File: src/rtl/mfda_ctrl_pkg.sv
// rtl/mfda_ctrl_pkg.sv - shared state encoding and pump indices for the inlet dose sequencer
package mfda_ctrl_pkg;

  typedef enum logic [2:0] {
    S_IDLE    = 3'd0,
    S_DOSE3   = 3'd1,
    S_DOSE2   = 3'd2,
    S_DOSE1   = 3'd3,
    S_MIX     = 3'd4,
    S_COLLECT = 3'd5
  } seq_state_t;

  localparam int PUMP_SOLN1 = 0;
  localparam int PUMP_SOLN2 = 1;
  localparam int PUMP_SOLN3 = 2;

  function automatic logic [2:0] pump_onehot(input seq_state_t s);
    logic [2:0] p;
    p = '0;
    case (s)
      S_DOSE1: p[PUMP_SOLN1] = 1'b1;
      S_DOSE2: p[PUMP_SOLN2] = 1'b1;
      S_DOSE3: p[PUMP_SOLN3] = 1'b1;
      default: p = '0;
    endcase
    return p;
  endfunction

endpackage

File: src/rtl/tick_timer.sv
// rtl/tick_timer.sv - prescaled tick counter flagging the last cycle of a phase
module tick_timer #(
  parameter int CNT_W    = 16,
  parameter int PRESCALE = 1000
) (
  input  logic             clk,
  input  logic             rst_n,
  input  logic             clear,
  input  logic [CNT_W-1:0] load,
  output logic             expired
);

  localparam int PW = $clog2(PRESCALE);
  localparam logic [PW-1:0] PRE_LAST = PW'(PRESCALE - 1);

  logic [PW-1:0]    presc_q, presc_d;
  logic [CNT_W-1:0] ticks_q, ticks_d;
  logic             tick;

  always_comb begin
    tick    = (presc_q == PRE_LAST);
    presc_d = tick ? '0 : presc_q + PW'(1);
    ticks_d = tick ? ticks_q + CNT_W'(1) : ticks_q;
    if (clear) begin
      presc_d = '0;
      ticks_d = '0;
    end
  end

  // Fires on the final cycle of tick load-1, so a phase of N ticks spans N*PRESCALE cycles.
  assign expired = tick && (ticks_q == load - CNT_W'(1));

  always_ff @(posedge clk) begin
    if (!rst_n) begin
      presc_q <= '0;
      ticks_q <= '0;
    end else begin
      presc_q <= presc_d;
      ticks_q <= ticks_d;
    end
  end

endmodule

File: src/rtl/inlet_dose_sequencer.sv
// rtl/inlet_dose_sequencer.sv - sequences soln3/soln2/soln1 pumps, mix wait and outlet collection
module inlet_dose_sequencer
  import mfda_ctrl_pkg::*;
#(
  parameter int CNT_W         = 16,
  parameter int PRESCALE      = 1000,
  parameter int MIX_TICKS     = 500,
  parameter int COLLECT_TICKS = 200
) (
  input  logic             clk,
  input  logic             rst_n,
  input  logic             start,
  input  logic             abort,
  input  logic [CNT_W-1:0] dose1_ticks,
  input  logic [CNT_W-1:0] dose2_ticks,
  input  logic [CNT_W-1:0] dose3_ticks,
  output logic             ready,
  output logic             busy,
  output logic [2:0]       pump_en,
  output logic             out_valve,
  output logic             done,
  output logic             err
);

  seq_state_t       state_q, state_d;
  logic [CNT_W-1:0] dose1_q, dose2_q, dose3_q;
  logic [CNT_W-1:0] limit;
  logic             accept, timer_clear, expired;
  logic             done_d, err_d;
  logic             ready_q, busy_q, out_valve_q, done_q, err_q;
  logic [2:0]       pump_en_q;

  assign accept = (state_q == S_IDLE) && start && !abort;

  tick_timer #(.CNT_W(CNT_W), .PRESCALE(PRESCALE)) u_timer (
    .clk     (clk),
    .rst_n   (rst_n),
    .clear   (timer_clear),
    .load    (limit),
    .expired (expired)
  );

  always_comb begin
    state_d = state_q;
    done_d  = 1'b0;
    err_d   = 1'b0;
    case (state_q)
      S_DOSE3:   limit = dose3_q;
      S_DOSE2:   limit = dose2_q;
      S_DOSE1:   limit = dose1_q;
      S_MIX:     limit = CNT_W'(MIX_TICKS);
      S_COLLECT: limit = CNT_W'(COLLECT_TICKS);
      default:   limit = '0;
    endcase
    // Zero-length doses are skipped within the same transition.
    case (state_q)
      S_IDLE: if (accept) begin
        if (dose3_ticks != '0)      state_d = S_DOSE3;
        else if (dose2_ticks != '0) state_d = S_DOSE2;
        else if (dose1_ticks != '0) state_d = S_DOSE1;
        else                        state_d = S_MIX;
      end
      S_DOSE3: if (expired) begin
        if (dose2_q != '0)      state_d = S_DOSE2;
        else if (dose1_q != '0) state_d = S_DOSE1;
        else                    state_d = S_MIX;
      end
      S_DOSE2: if (expired) state_d = (dose1_q != '0) ? S_DOSE1 : S_MIX;
      S_DOSE1: if (expired) state_d = S_MIX;
      S_MIX:   if (expired) state_d = S_COLLECT;
      S_COLLECT: if (expired) begin
        state_d = S_IDLE;
        done_d  = 1'b1;
      end
      default: state_d = S_IDLE;
    endcase
    if (state_q != S_IDLE && abort) begin
      state_d = S_IDLE;
      done_d  = 1'b0;
      err_d   = 1'b1;
    end
    timer_clear = (state_d != state_q) || (state_q == S_IDLE);
  end

  // Outputs decode the next state so they stay aligned with state_q.
  always_ff @(posedge clk) begin
    if (!rst_n) begin
      state_q     <= S_IDLE;
      dose1_q     <= '0;
      dose2_q     <= '0;
      dose3_q     <= '0;
      ready_q     <= 1'b1;
      busy_q      <= 1'b0;
      pump_en_q   <= '0;
      out_valve_q <= 1'b0;
      done_q      <= 1'b0;
      err_q       <= 1'b0;
    end else begin
      state_q     <= state_d;
      if (accept) begin
        dose1_q <= dose1_ticks;
        dose2_q <= dose2_ticks;
        dose3_q <= dose3_ticks;
      end
      ready_q     <= (state_d == S_IDLE);
      busy_q      <= (state_d != S_IDLE);
      pump_en_q   <= pump_onehot(state_d);
      out_valve_q <= (state_d == S_COLLECT);
      done_q      <= done_d;
      err_q       <= err_d;
    end
  end

  assign ready     = ready_q;
  assign busy      = busy_q;
  assign pump_en   = pump_en_q;
  assign out_valve = out_valve_q;
  assign done      = done_q;
  assign err       = err_q;

endmodule

File: config.mk
export PLATFORM = ihp-sg13g2
export DESIGN_NAME = inlet_dose_sequencer
export DESIGN_NICKNAME = d
export VERILOG_FILES = /design/src/rtl/mfda_ctrl_pkg.sv /design/src/rtl/tick_timer.sv /design/src/rtl/inlet_dose_sequencer.sv
export SDC_FILE = /design/constraint.sdc
export NUM_CORES = 1
export LEC_CHECK = 0
export BUFFER_PORTS_ARGS = -buffer_cell sg13g2_buf_2
export CORE_UTILIZATION = 38
export DETAILED_ROUTE_END_ITERATION = 10
export GPL_TIMING_DRIVEN = 0
export PLACE_DENSITY = 0.63
export RECOVER_POWER = 25
export SETUP_SLACK_MARGIN = 0.05
export SYNTH_ARGS = -nofsm -noshare
export SYNTH_HDL_FRONTEND = slang
export SYNTH_HIERARCHICAL = 1
export SYNTH_SLANG_ARGS = --single-unit
export TNS_END_PERCENT = 100
File: constraint.sdc
create_clock -name clk -period 3.71 [get_ports clk]
set_input_delay 0.5565 -clock clk [delete_from_list [all_inputs] [get_ports clk]]
set_output_delay 0.5565 -clock clk [all_outputs]
set_load 0.03 [all_outputs]
==> key figures, run 1 <==
Floorplanning
  – Chip width: 190 µm
  – Initial Utilization: 39.0%
  – Core Region: 0.0233 mm²
  – Die ar.: 0.0360 mm²
  – Row count: 40
  – Tap cell count: 0
  – DIE HEIGHT: 190 µm
  – I/O pins: 60

Final layout
  – Post-Layout Cell Count: 726
  – Most frequent cells in the layout: tiehi (85), dfrbpq_1 (83), mux2_1 (69), buf_2 (62)
  – Final core occ: 49.1%
  – Fillers: 1368
  – Fraction of layout cells with a size suffix above 1: 15.2%
  – Commonest non-fill, non-tap cell in the layout: tiehi
  – Syn-to-layout area delta: 25.8%
  – Multi-input gate area: 0.00468 mm²
  – Final net count: 769
  – Antenna Cells: 0
  – Post-Layout Inst Area: 0.0114 mm²
  – Reg area: 0.00417 mm²

Logic synthesis
  – Ys Warns: 4
  – Syn Inst Count: 518
  – Avg Inst Size Synth: 17.6 µm²
  – Register area share after synthesis: 45.8%
  – Yosys reg bits: 85
  – Unique masters post-synth: 31
  – Ys flop type: dfrbpq_1
  – Post-synthesis cell area: 0.00909 mm²

Run
  – Max-Cap Viols: 0

Critical path
  – Setup crit end kind: flop
  – Reg-to-Reg Start: state_q[2]
  – CP max FO: 8
  – WP data required: 3890 ps
  – Kind of start point of the critical path: flop
  – Setup CP Type: reg2reg
  – Worst setup path start: state_q[2]
  – CP arrival: 3620 ps

Status
  – Status: finished with violations
  – Failing checks: fanout limit

Timing
  – Max Freq: 291 MHz
  – Tmin final: 3440 ps
  – Hold Slack: 312 ps
  – Final Max Slew Viols: 0
  – Final Setup Violations: 0
  – Tightest Pin Transition: 478 ps
  – Unrepaired setup endpoints after global routing: no
  – Final Cycle Share: 92.6%
  – Pins over their fanout limit: 1
  – Final hold violation count: 0
  – Relative max-transition margin: 80.9%
  – Clock Skew: 13.0 ps

Global routing
  – First-pass GRT wire length: 29100 µm
  – Pin count of the biggest net entering global routing: 17
  – Antenna violations before repair: 0
  – Grt ovf: 0
  – GRT Total Usage: 7.17%
  – Vias in the first global route: 4440

Route
  – DR pass1 iterations: 4
  – Routed wire per std cell: 25.8 µm
  – Routed Wire Length: 18700 µm
  – Post-detailed-route count of antenna-violating nets: 0
  – Initial DRC Count: 266
  – # DRC: 0
  – Via Count: 4175
  – DR vias/cell: 5.75

Clock network
  – CTS Buffer Depth: 2
  – Cts bufs inserted: 17
  – CTS hold repair buffers: 0
  – # H-tree levels: 4
  – Worst-path clk slew: 30 ps
  – Clk sink count: 85
  – CTS tree: built
  – Later-pin clock latency in the skew report: 310 ps
  – Root Buffer: buf_8

Placement
  – Placed cell count: 681
  – Port bufs: 59
  – Placed Instance Area: 0.0104 mm²
  – GPL Wtd Cong: 0.513
  – Dpl hpwl: 15200 µm

Power
  – PD cells: 213 mW/mm²
  – Leak: 798 nW
  – Maximum vdd drop: 1960 µV

Hold path
  – Hold/Removal Path Class: reg2reg
  – Worst Hold Launch: u_timer/presc_q[0]
-- path summary, 6_finish.rpt --
check,slack [ps],end,cells past startpoint
worst min-delay path,310,u_timer/presc_q[0],1
worst min register to register,310,u_timer/presc_q[0],1
worst max-delay path,270,u_timer/presc_q[2],26
worst max register to register,270,u_timer/presc_q[2],26
-- per-stage QoR --
step                setup slack, ps  total power, mW  setup TNS, ps
floorplan                       374             1.42              0
global placement               -322             1.47          -4930
detailed placement             -870             1.48         -16540
CTS                            52.8             2.44              0
global route                   14.2             2.51              0
finish                          275             2.43              0
-- cell usage after synthesis, drive strengths merged (6+ instances only) --
library cell | n | share of area, %
xnor2 | 25 | 4.0
nand2b | 11 | 1.1
buf | 24 | 2.2
and4 | 6 | 0.96
nand3 | 14 | 1.4
nand3b | 6 | 0.84
nor2 | 56 | 4.5
a21oi | 11 | 1.1
nand4 | 12 | 1.4
xor2 | 12 | 1.9
inv | 13 | 0.78
o21ai | 20 | 2.0
dfrbpq | 85 | 46
nor4 | 29 | 4.8
a22oi | 16 | 1.9
and2 | 54 | 5.4
nor3 | 9 | 1.1
nand2 | 14 | 1.1
nor2b | 7 | 0.70
or2 | 6 | 0.60
mux2 | 69 | 14
-- sequential cells by signal, indices dropped and copies added (netlist names), 3 cells and up --
| register | cells |
|---|---|
| dose1_q | 16 |
| dose3_q | 16 |
| dose2_q | 16 |
| state_q | 3 |
| pump_en | 3 |
| u_timer/ticks_q | 16 |
| u_timer/presc_q | 10 |
-- per-layer routing --
| metal | wire (µm) | GRT usage [%] |
|---|---|---|
| Metal2 | 9960 | 17.7 |
| Metal3 | 8340 | 11.6 |
| Metal4 | 412 | 0 |
| Metal5 | 0 | 0 |
-- layout make-up --
class | instances | share of cell area, %
tie | 85 | 5.40
clock inverter | 11 | 0.524
timing repair buffer | 97 | 7.79
clock buffer | 17 | 6.55
buffer | 24 | 1.76
inverter | 13 | 0.619
sequential | 85 | 36.4
multi-input combinational | 394 | 40.9
-- report_power, final --
part	internal [mW]	total [mW]	switching, mW
Clock	0.654	0.952	0.297
Combinational	0.0992	0.190	0.0911
Sequential	1.28	1.29	0.0149
-- critical path: stages (launching register included) --
cell      delay (ps)
dfrbpq_2         200
buf_1             90
buf_2            120
buf_1            110
buf_4            110
nand3_1          100
o21ai_1          180
nor2_1           250
nand3_1          130
buf_4            110
nor3_2           110
mux2_1           190
a221oi_1         130
and3_2           200
buf_2            110
nand3b_1          90
a21oi_1           80
a221oi_1          70
nor2_1           110
mux2_1           180
a21o_1           110
nand2b_1          90
buf_2            100
buf_4            100
buf_1            110
buf_8            100
nor2_1            60
-- kinds of logic after synthesis --
kind of cell	share of synthesized area, %
DFF	45.8
xor gates and xnor gates	5.91
AOI/OAI and AO/OA	6.20
other	0.160
muxes	13.8
buffers and inverters	2.97
and+or+nand+nor	25.2
-- repair_timing --
action / 4_1_cts / 5_1_grt
setup buffers: 8 / 9
endpoints found under the setup margin: 29 / 24
pin swaps: 4 / 11
gates resized for setup: 16 / 18
Power figures use the tool's default switching activity.
==> run 2, diff against run 1 <==
ABC_AREA = 1   (was not set)
==> run 2 against run 1 <==
Effect of this change: the flow still finishes with violations (fanout limit); hold slack worse by 43 ps; cell count up 25%; area after synthesis down 1.4%; non-clock buffer count up 16; critical endpoint is now u_timer/ticks_q[11].
==> key figures, run 2 <==
Status
  – Status: finished with violations
  – Failing checks: fanout limit

Timing
  – Final hold violation count: 0 (unchanged)
  – Tmin final: 3320 ps (-111 ps)
  – Unrepaired setup endpoints after global routing: no
  – Pins over their fanout limit: 1 (unchanged)
  – Final Max Slew Viols: 0 (unchanged)
  – Final Setup Violations: 0 (unchanged)
  – Relative max-transition margin: 89.9% (+8.9 points)
  – Hold Slack: 270 ps (-42.7 ps)
  – Max Freq: 301 MHz (+3.3%)
  – Tightest Pin Transition: 254 ps (-224 ps)
  – Clock Skew: 5.58 ps (-7.38 ps)
  – Final Cycle Share: 89.6% (-3.0 points)
  – Total negative slack: 0 ps (unchanged)

Logic synthesis
  – Area contributors post-synth: dfrbpq_1 (46%), nand2_1 (11%), nor2_1 (8.3%)
  – Post-synth top area cell: dfrbpq_1
  – Syn Inst Count: 681 (+31%)
  – Register area share after synthesis: 46.5% (+0.67 points)
  – Unique masters post-synth: 29 (-6.5%)
  – Post-synthesis cell area: 0.00896 mm² (-1.4%)
  – Yosys top cell area share: 46.5% (+0.67 points)
  – Ys Warns: 4 (unchanged)
  – Avg Inst Size Synth: 13.2 µm² (-25%)
  – Ys flop type: dfrbpq_1
  – Yosys reg bits: 85 (unchanged)
  – Most instantiated cells after synthesis: nand2_1 (132), nor2_1 (102), inv_1 (98), dfrbpq_1 (85), a21oi_1 (58)
  – Most frequent cell after synthesis: nand2_1

Power
  – Switching power: 436 µW (+8.3%)
  – Clock share of power: 38.8% (-0.3 points)
  – Int Pwr: 2.02 mW (-0.50%)
  – Logic gate share of total power: 7.9% (about the same)
  – Sequential power share: 53.3% (+0.2 points)
  – Overall power: 2.46 mW (+0.96%)
  – Maximum vdd drop: 10100 µV (+420%)
  – Leak: 769 nW (-3.7%)
  – PD cells: 214 mW/mm² (+0.37%)
  – Switching Fraction: 17.8% (+1.2 points)

Route
  – Initial DRC Count: 232 (-13%)
  – DR pass1 iterations: 4 (unchanged)
  – DR vias/cell: 5.27 (-8.3%)
  – Routed wire per std cell: 20.9 µm (-19%)
  – Via Count: 4787 (+15%)
  – Routed Wire Length: 19000 µm (+1.5%)
  – Post-detailed-route count of antenna-violating nets: 0 (unchanged)
  – # DRC: 0 (unchanged)

Floorplanning
  – Tap cell count: 0 (unchanged)
  – Initial Utilization: 38.7% (-0.32 points)
  – DIE HEIGHT: 189 µm (-0.59%)
  – Die ar.: 0.0356 mm² (-1.2%)
  – Chip width: 189 µm (-0.59%)
  – I/O pins: 60 (unchanged)
  – Core Region: 0.0232 mm² (-0.62%)
  – Row count: 40 (unchanged)

Final layout
  – Post-Layout Inst Area: 0.0115 mm² (+0.59%)
  – Final net count: 951 (+24%)
  – Syn-to-layout area delta: 28.3%
  – Most frequent cells in the layout: nand2_1 (127), inv_1 (104), nor2_1 (99), tiehi (85), dfrbpq_1 (83)
  – Commonest non-fill, non-tap cell in the layout: nand2_1
  – Fraction of layout cells with a size suffix above 1: 13.8% (-1.4 points)
  – Antenna Cells: 0 (unchanged)
  – Fillers: 1439 (+5.2%)
  – Final core occ: 49.7% (+0.60 points)

Clock network
  – Clk sink count: 85 (unchanged)
  – # H-tree levels: 4 (unchanged)
  – CTS tree: built
  – Worst-path clk slew: 30 ps (about the same)
  – CTS hold repair buffers: 0 (unchanged)
  – Cts bufs inserted: 17 (unchanged)
  – Root Buffer: buf_8
  – CTS Buffer Depth: 2 (unchanged)
  – Later-pin clock latency in the skew report: 300 ps (about the same)

Critical path
  – Crit path to: u_timer/ticks_q[11]
  – Reg-to-Reg Start: state_q[0]
  – WP data required: 3880 ps (about the same)
  – Worst setup path start: state_q[0]
  – CP arrival: 3490 ps (-130 ps)
  – Slowest cell on crit path: dfrbpq_1
  – Critical path's most frequent cell: nand3_1
  – CP max FO: 8 (unchanged)
  – Setup CP Type: reg2reg
  – R2r endpoint: u_timer/ticks_q[11]
  – R2R setup slack: 390 ps (+110 ps)
  – Worst R2R Path Depth: 32 (+23%)
  – Kind of start point of the critical path: flop
  – Setup crit end kind: flop
  – Slowest stage delay, CP: 180 ps (-70 ps)

Global routing
  – First-pass GRT wire length: 29500 µm (+1.4%)
  – Antenna violations before repair: 0 (unchanged)
  – Pin count of the biggest net entering global routing: 17 (unchanged)
  – Vias in the first global route: 4748 (+6.9%)
  – Grt ovf: 0 (unchanged)
  – GRT Total Usage: 7.30% (+0.13 points)

Placement
  – GPL Wtd Cong: 0.514 (+0.27%)
  – Placed Instance Area: 0.0103 mm² (-1.1%)
  – Port bufs: 59 (unchanged)
  – Dpl hpwl: 15200 µm (+0.23%)

Run
  – Max-Cap Viols: 0 (unchanged)

Hold path
  – Hold/Removal Path Class: reg2reg
-- run 2: kinds of logic (layout without fill, tap and decap cells) --
kind of cell           Yosys count  in the layout  share of synthesized area, %
AO/OA/AOI/OAI                  118            118                          12.1
XOR/XNOR                        15             15                          2.43
buffers and inverters          120            264                          8.00
flip-flops                      85             85                          46.5
other                            2             85                         0.162
AND/OR/NAND/NOR                341            341                          30.8
-- run 2: power groups by stage --
stage          clock, mW  sequential (mW)  combinational, mW
2_1_floorplan          0             1.32              0.109
3_3_place_gp           0             1.32              0.163
3_5_place_dp           0             1.32              0.174
4_1_cts            0.975             1.31              0.184
5_1_grt             1.01             1.31              0.218
6_report           0.954             1.31              0.193
-- run 2: layout make-up --
| type | count | area (µm²) | area share, % |
|---|---|---|---|
| Multi-Input combinational cell | 474 | 4140 | 36.0 |
| Timing Repair Buffer | 116 | 1010 | 8.82 |
| Tie cell | 85 | 617 | 5.36 |
| Inverter | 99 | 557 | 4.84 |
| Buffer | 21 | 198 | 1.72 |
| Clock inverter | 11 | 59.9 | 0.521 |
| Clock buffer | 17 | 749 | 6.52 |
| Sequential cell | 85 | 4170 | 36.2 |
-- run 2: per-layer routing --
layer | GRT usage (%) | vias up | wire length, µm
Metal2 | 19.1 | 2079 | 10400
Metal3 | 10.9 | 113 | 7750
Metal1 | - | 2593 | -
Metal4 | 0.201 | 2 | 865
Metal5 | 0 | - | 11
-- run 2: worst min-delay path by stage --
stage	end	from	cells past startpoint
floorplan	u_timer/presc_q[0]	u_timer/presc_q[0]	1
detailed placement	u_timer/presc_q[0]	u_timer/presc_q[0]	1
global placement	u_timer/presc_q[0]	u_timer/presc_q[0]	1
finish	u_timer/presc_q[0]	u_timer/presc_q[0]	1
global route	u_timer/presc_q[0]	u_timer/presc_q[0]	1
CTS	u_timer/presc_q[0]	u_timer/presc_q[0]	1
-- run 2: through the flow --
stage	std cells	setup WS, ps
floorplan	764	508
global placement	823	-266
detailed placement	846	-575
CTS	890	60.4
global route	908	20.6
finish	908	386
-- run 2: repair_timing --
action,CTS,global route
pin swaps,10,22
setup buffers,16,19
endpoints found under the setup margin,27,27
cloned,0,0
resized for setup,12,37
-- run 2: critical path: cells and delay by family, from the launching register on --
kind / cells / cell delay, ps
AOI/OAI and AO/OA: 2 / 200
buffers and inverters: 10 / 850
DFF: 1 / 180
and+or+nand+nor: 20 / 1940
==> run 3, diff against run 2 <==
CORE_ASPECT_RATIO = 2   (was not set)
CORE_MARGIN = 20   (was not set)
==> run 3 against run 2 <==
Effect of this change: the run still ends with fanout limit unresolved; critical endpoint unchanged; non-clock buffer count down 4; clock power about the same; setup slack worse by 38 ps; first-iteration DRC count up 29%; maximum frequency down 1.1%.
==> key figures, run 3 (same netlist as run 2, synthesis figures left out) <==
Final layout
  – Final core occ: 50.2% (+0.57 points)
  – Most frequent cells in the layout: nand2_1 (127), inv_1 (105), nor2_1 (98), tiehi (85), dfrbpq_1 (83)
  – Commonest non-fill, non-tap cell in the layout: nand2_1
  – Post-Layout Cell Count: 904 (-0.44%)
  – Fraction of layout cells with a size suffix above 1: 13.7% (-0.050 points)
  – Final net count: 947 (-0.42%)
  – Syn-to-layout area delta: 28.2%
  – Antenna Cells: 0 (unchanged)
  – Post-Layout Inst Area: 0.0115 mm² (-0.13%)

Power
  – Maximum vdd drop: 5410 µV (-46%)
  – Switching power: 438 µW (+0.39%)
  – Overall power: 2.46 mW (about the same)
  – Int Pwr: 2.02 mW (about the same)
  – PD cells: 214 mW/mm² (+0.19%)
  – Logic gate share of total power: 8.0% (about the same)
  – Sequential power share: 53.2% (about the same)
  – Clock share of power: 38.8% (about the same)
  – Switching Fraction: 17.8% (+0.058 points)
  – Leak: 749 nW (-2.5%)

Placement
  – Placed cell count: 846 (unchanged)
  – Dpl hpwl: 16700 µm (+10%)
  – Placed Instance Area: 0.0103 mm² (unchanged)
  – Pre-CTS WS: -744 ps (-169 ps)
  – GPL Wtd Cong: 0.534 (+3.8%)
  – Port bufs: 59 (unchanged)

Clock network
  – Cts bufs inserted: 17 (unchanged)
  – # H-tree levels: 4 (unchanged)
  – Root Buffer: buf_8
  – Worst-path clk slew: 30 ps (about the same)
  – CTS Buffer Depth: 2 (unchanged)
  – Later-pin clock latency in the skew report: 300 ps (about the same)
  – Clk sink count: 85 (unchanged)
  – CTS tree: built

Status
  – Failing checks: fanout limit
  – Status: finished with violations

Timing
  – Final Cycle Share: 90.6% (+1.0 points)
  – Unrepaired setup endpoints after global routing: no
  – Final Max Slew Viols: 0 (unchanged)
  – Tightest Pin Transition: 297 ps (+42.7 ps)
  – Final Setup Violations: 0 (unchanged)
  – Total negative slack: 0 ps (unchanged)
  – Setup slack after layout: 348 ps (-37.9 ps)
  – Max Freq: 297 MHz (-1.1%)
  – Relative max-transition margin: 88.2% (-1.7 points)
  – Final hold violation count: 0 (unchanged)
  – Pins over their fanout limit: 1 (unchanged)
  – Tmin final: 3360 ps (+37.9 ps)
  – Clock Skew: 5.21 ps (-0.368 ps)
  – Hold Slack: 272 ps (+2.80 ps)

Route
  – Wire length on Metal2: 11800 µm (+13%)
  – Via Count: 4861 (+1.5%)
  – Metal4 wire len: 2110 µm (+140%)
  – Initial DRC Count: 299 (+29%)
  – # DRC: 0 (unchanged)
  – Post-detailed-route count of antenna-violating nets: 0 (unchanged)
  – DR vias/cell: 5.38 (+2.0%)
  – Metal3 WL: 6450 µm (-17%)
  – DR pass1 iterations: 5 (+1)
  – Routed wire per std cell: 22.5 µm (+7.4%)
  – Routed Wire Length: 20300 µm (+6.9%)

Floorplanning
  – Die ar.: 0.0382 mm² (+7.5%)
  – Initial Utilization: 39.2% (+0.49 points)
  – Tap cell count: 0 (unchanged)
  – Chip width: 149 µm (-21%)
  – Core Region: 0.0229 mm² (-1.3%)
  – DIE HEIGHT: 257 µm (+36%)
  – Row count: 56 (+40%)
  – I/O pins: 60 (unchanged)

Critical path
  – WP data required: 3870 ps (about the same)
  – Crit path max-delay family: simple AND/OR/NAND/NOR gates
  – Setup CP Type: reg2reg
  – CP max FO: 8 (unchanged)
  – Setup crit end kind: flop
  – Slowest cell on crit path: dfrbpq_1
  – Slowest stage delay, CP: 180 ps (about the same)
  – R2R setup slack: 350 ps (-40 ps)
  – CP arrival: 3530 ps (+40 ps)
  – Kind of start point of the critical path: flop
  – CP Buf/Inv Count: 13 (+3)

Global routing
  – GRT Total Usage: 7.50% (+0.19 points)
  – Grt ovf: 0 (unchanged)
  – Antenna violations before repair: 0 (unchanged)
  – First-pass GRT wire length: 30500 µm (+3.5%)
  – Pin count of the biggest net entering global routing: 17 (unchanged)
  – Vias in the first global route: 4578 (-3.6%)

Hold path
  – Hold/Removal Path Class: reg2reg

Run
  – Max-Cap Viols: 0 (unchanged)
run 3: cell count changes in the layout (fill, tap and decap cells not counted), sizes merged:
cell	delta
buf	-3
dlygate4sd2	-1
run 3: power by group through the flow:
stage                     registers (mW)  logic, mW  clock network (mW)
after floorplan                     1.32      0.109                   0
after global placement              1.32      0.166                   0
after detailed placement            1.32      0.178                   0
after CTS                           1.31      0.188               0.973
after global routing                1.31      0.221                1.01
final                               1.31      0.196               0.954
run 3: worst paths after layout:
path                               to  cells past startpoint          startpoint
setup reg to reg  u_timer/ticks_q[11]                     37          state_q[0]
setup / recovery  u_timer/ticks_q[11]                     37          state_q[0]
hold reg to reg    u_timer/presc_q[0]                      1  u_timer/presc_q[0]
hold / removal     u_timer/presc_q[0]                      1  u_timer/presc_q[0]
run 3: final cells by class:
| class | instances | area [µm²] |
|---|---|---|
| Clock inverter | 11 | 59.9 |
| Clock buffer | 17 | 749 |
| Tie cell | 85 | 617 |
| Inverter | 99 | 555 |
| Fill cell | 1438 | 11400 |
| Multi-Input combinational cell | 474 | 4130 |
| Buffer | 21 | 196 |
| Sequential cell | 85 | 4170 |
| Timing Repair Buffer | 112 | 1010 |
run 3: worst register-to-register path: cells and delay by family (launching register included):
family	cells	stage delay, ps
simple gates	22	1820
buf+inv	13	1080
xor+xnor	1	110
flops	1	180
compound gates	1	50
run 3: what timing repair did:
item,CTS,global route
endpoints found under the setup margin,28,26
gates resized for setup,22,27
setup buffers,14,16
hold buffers,0,0
pin swaps,10,18
run 3: metal layers:
layer	share of wire, %	GRT usage (%)	up-vias
Metal2	58	22.1	2097
Metal1	-	-	2598
Metal4	10	1.11	0
Metal3	32	8.59	166
Metal5	0	0	-
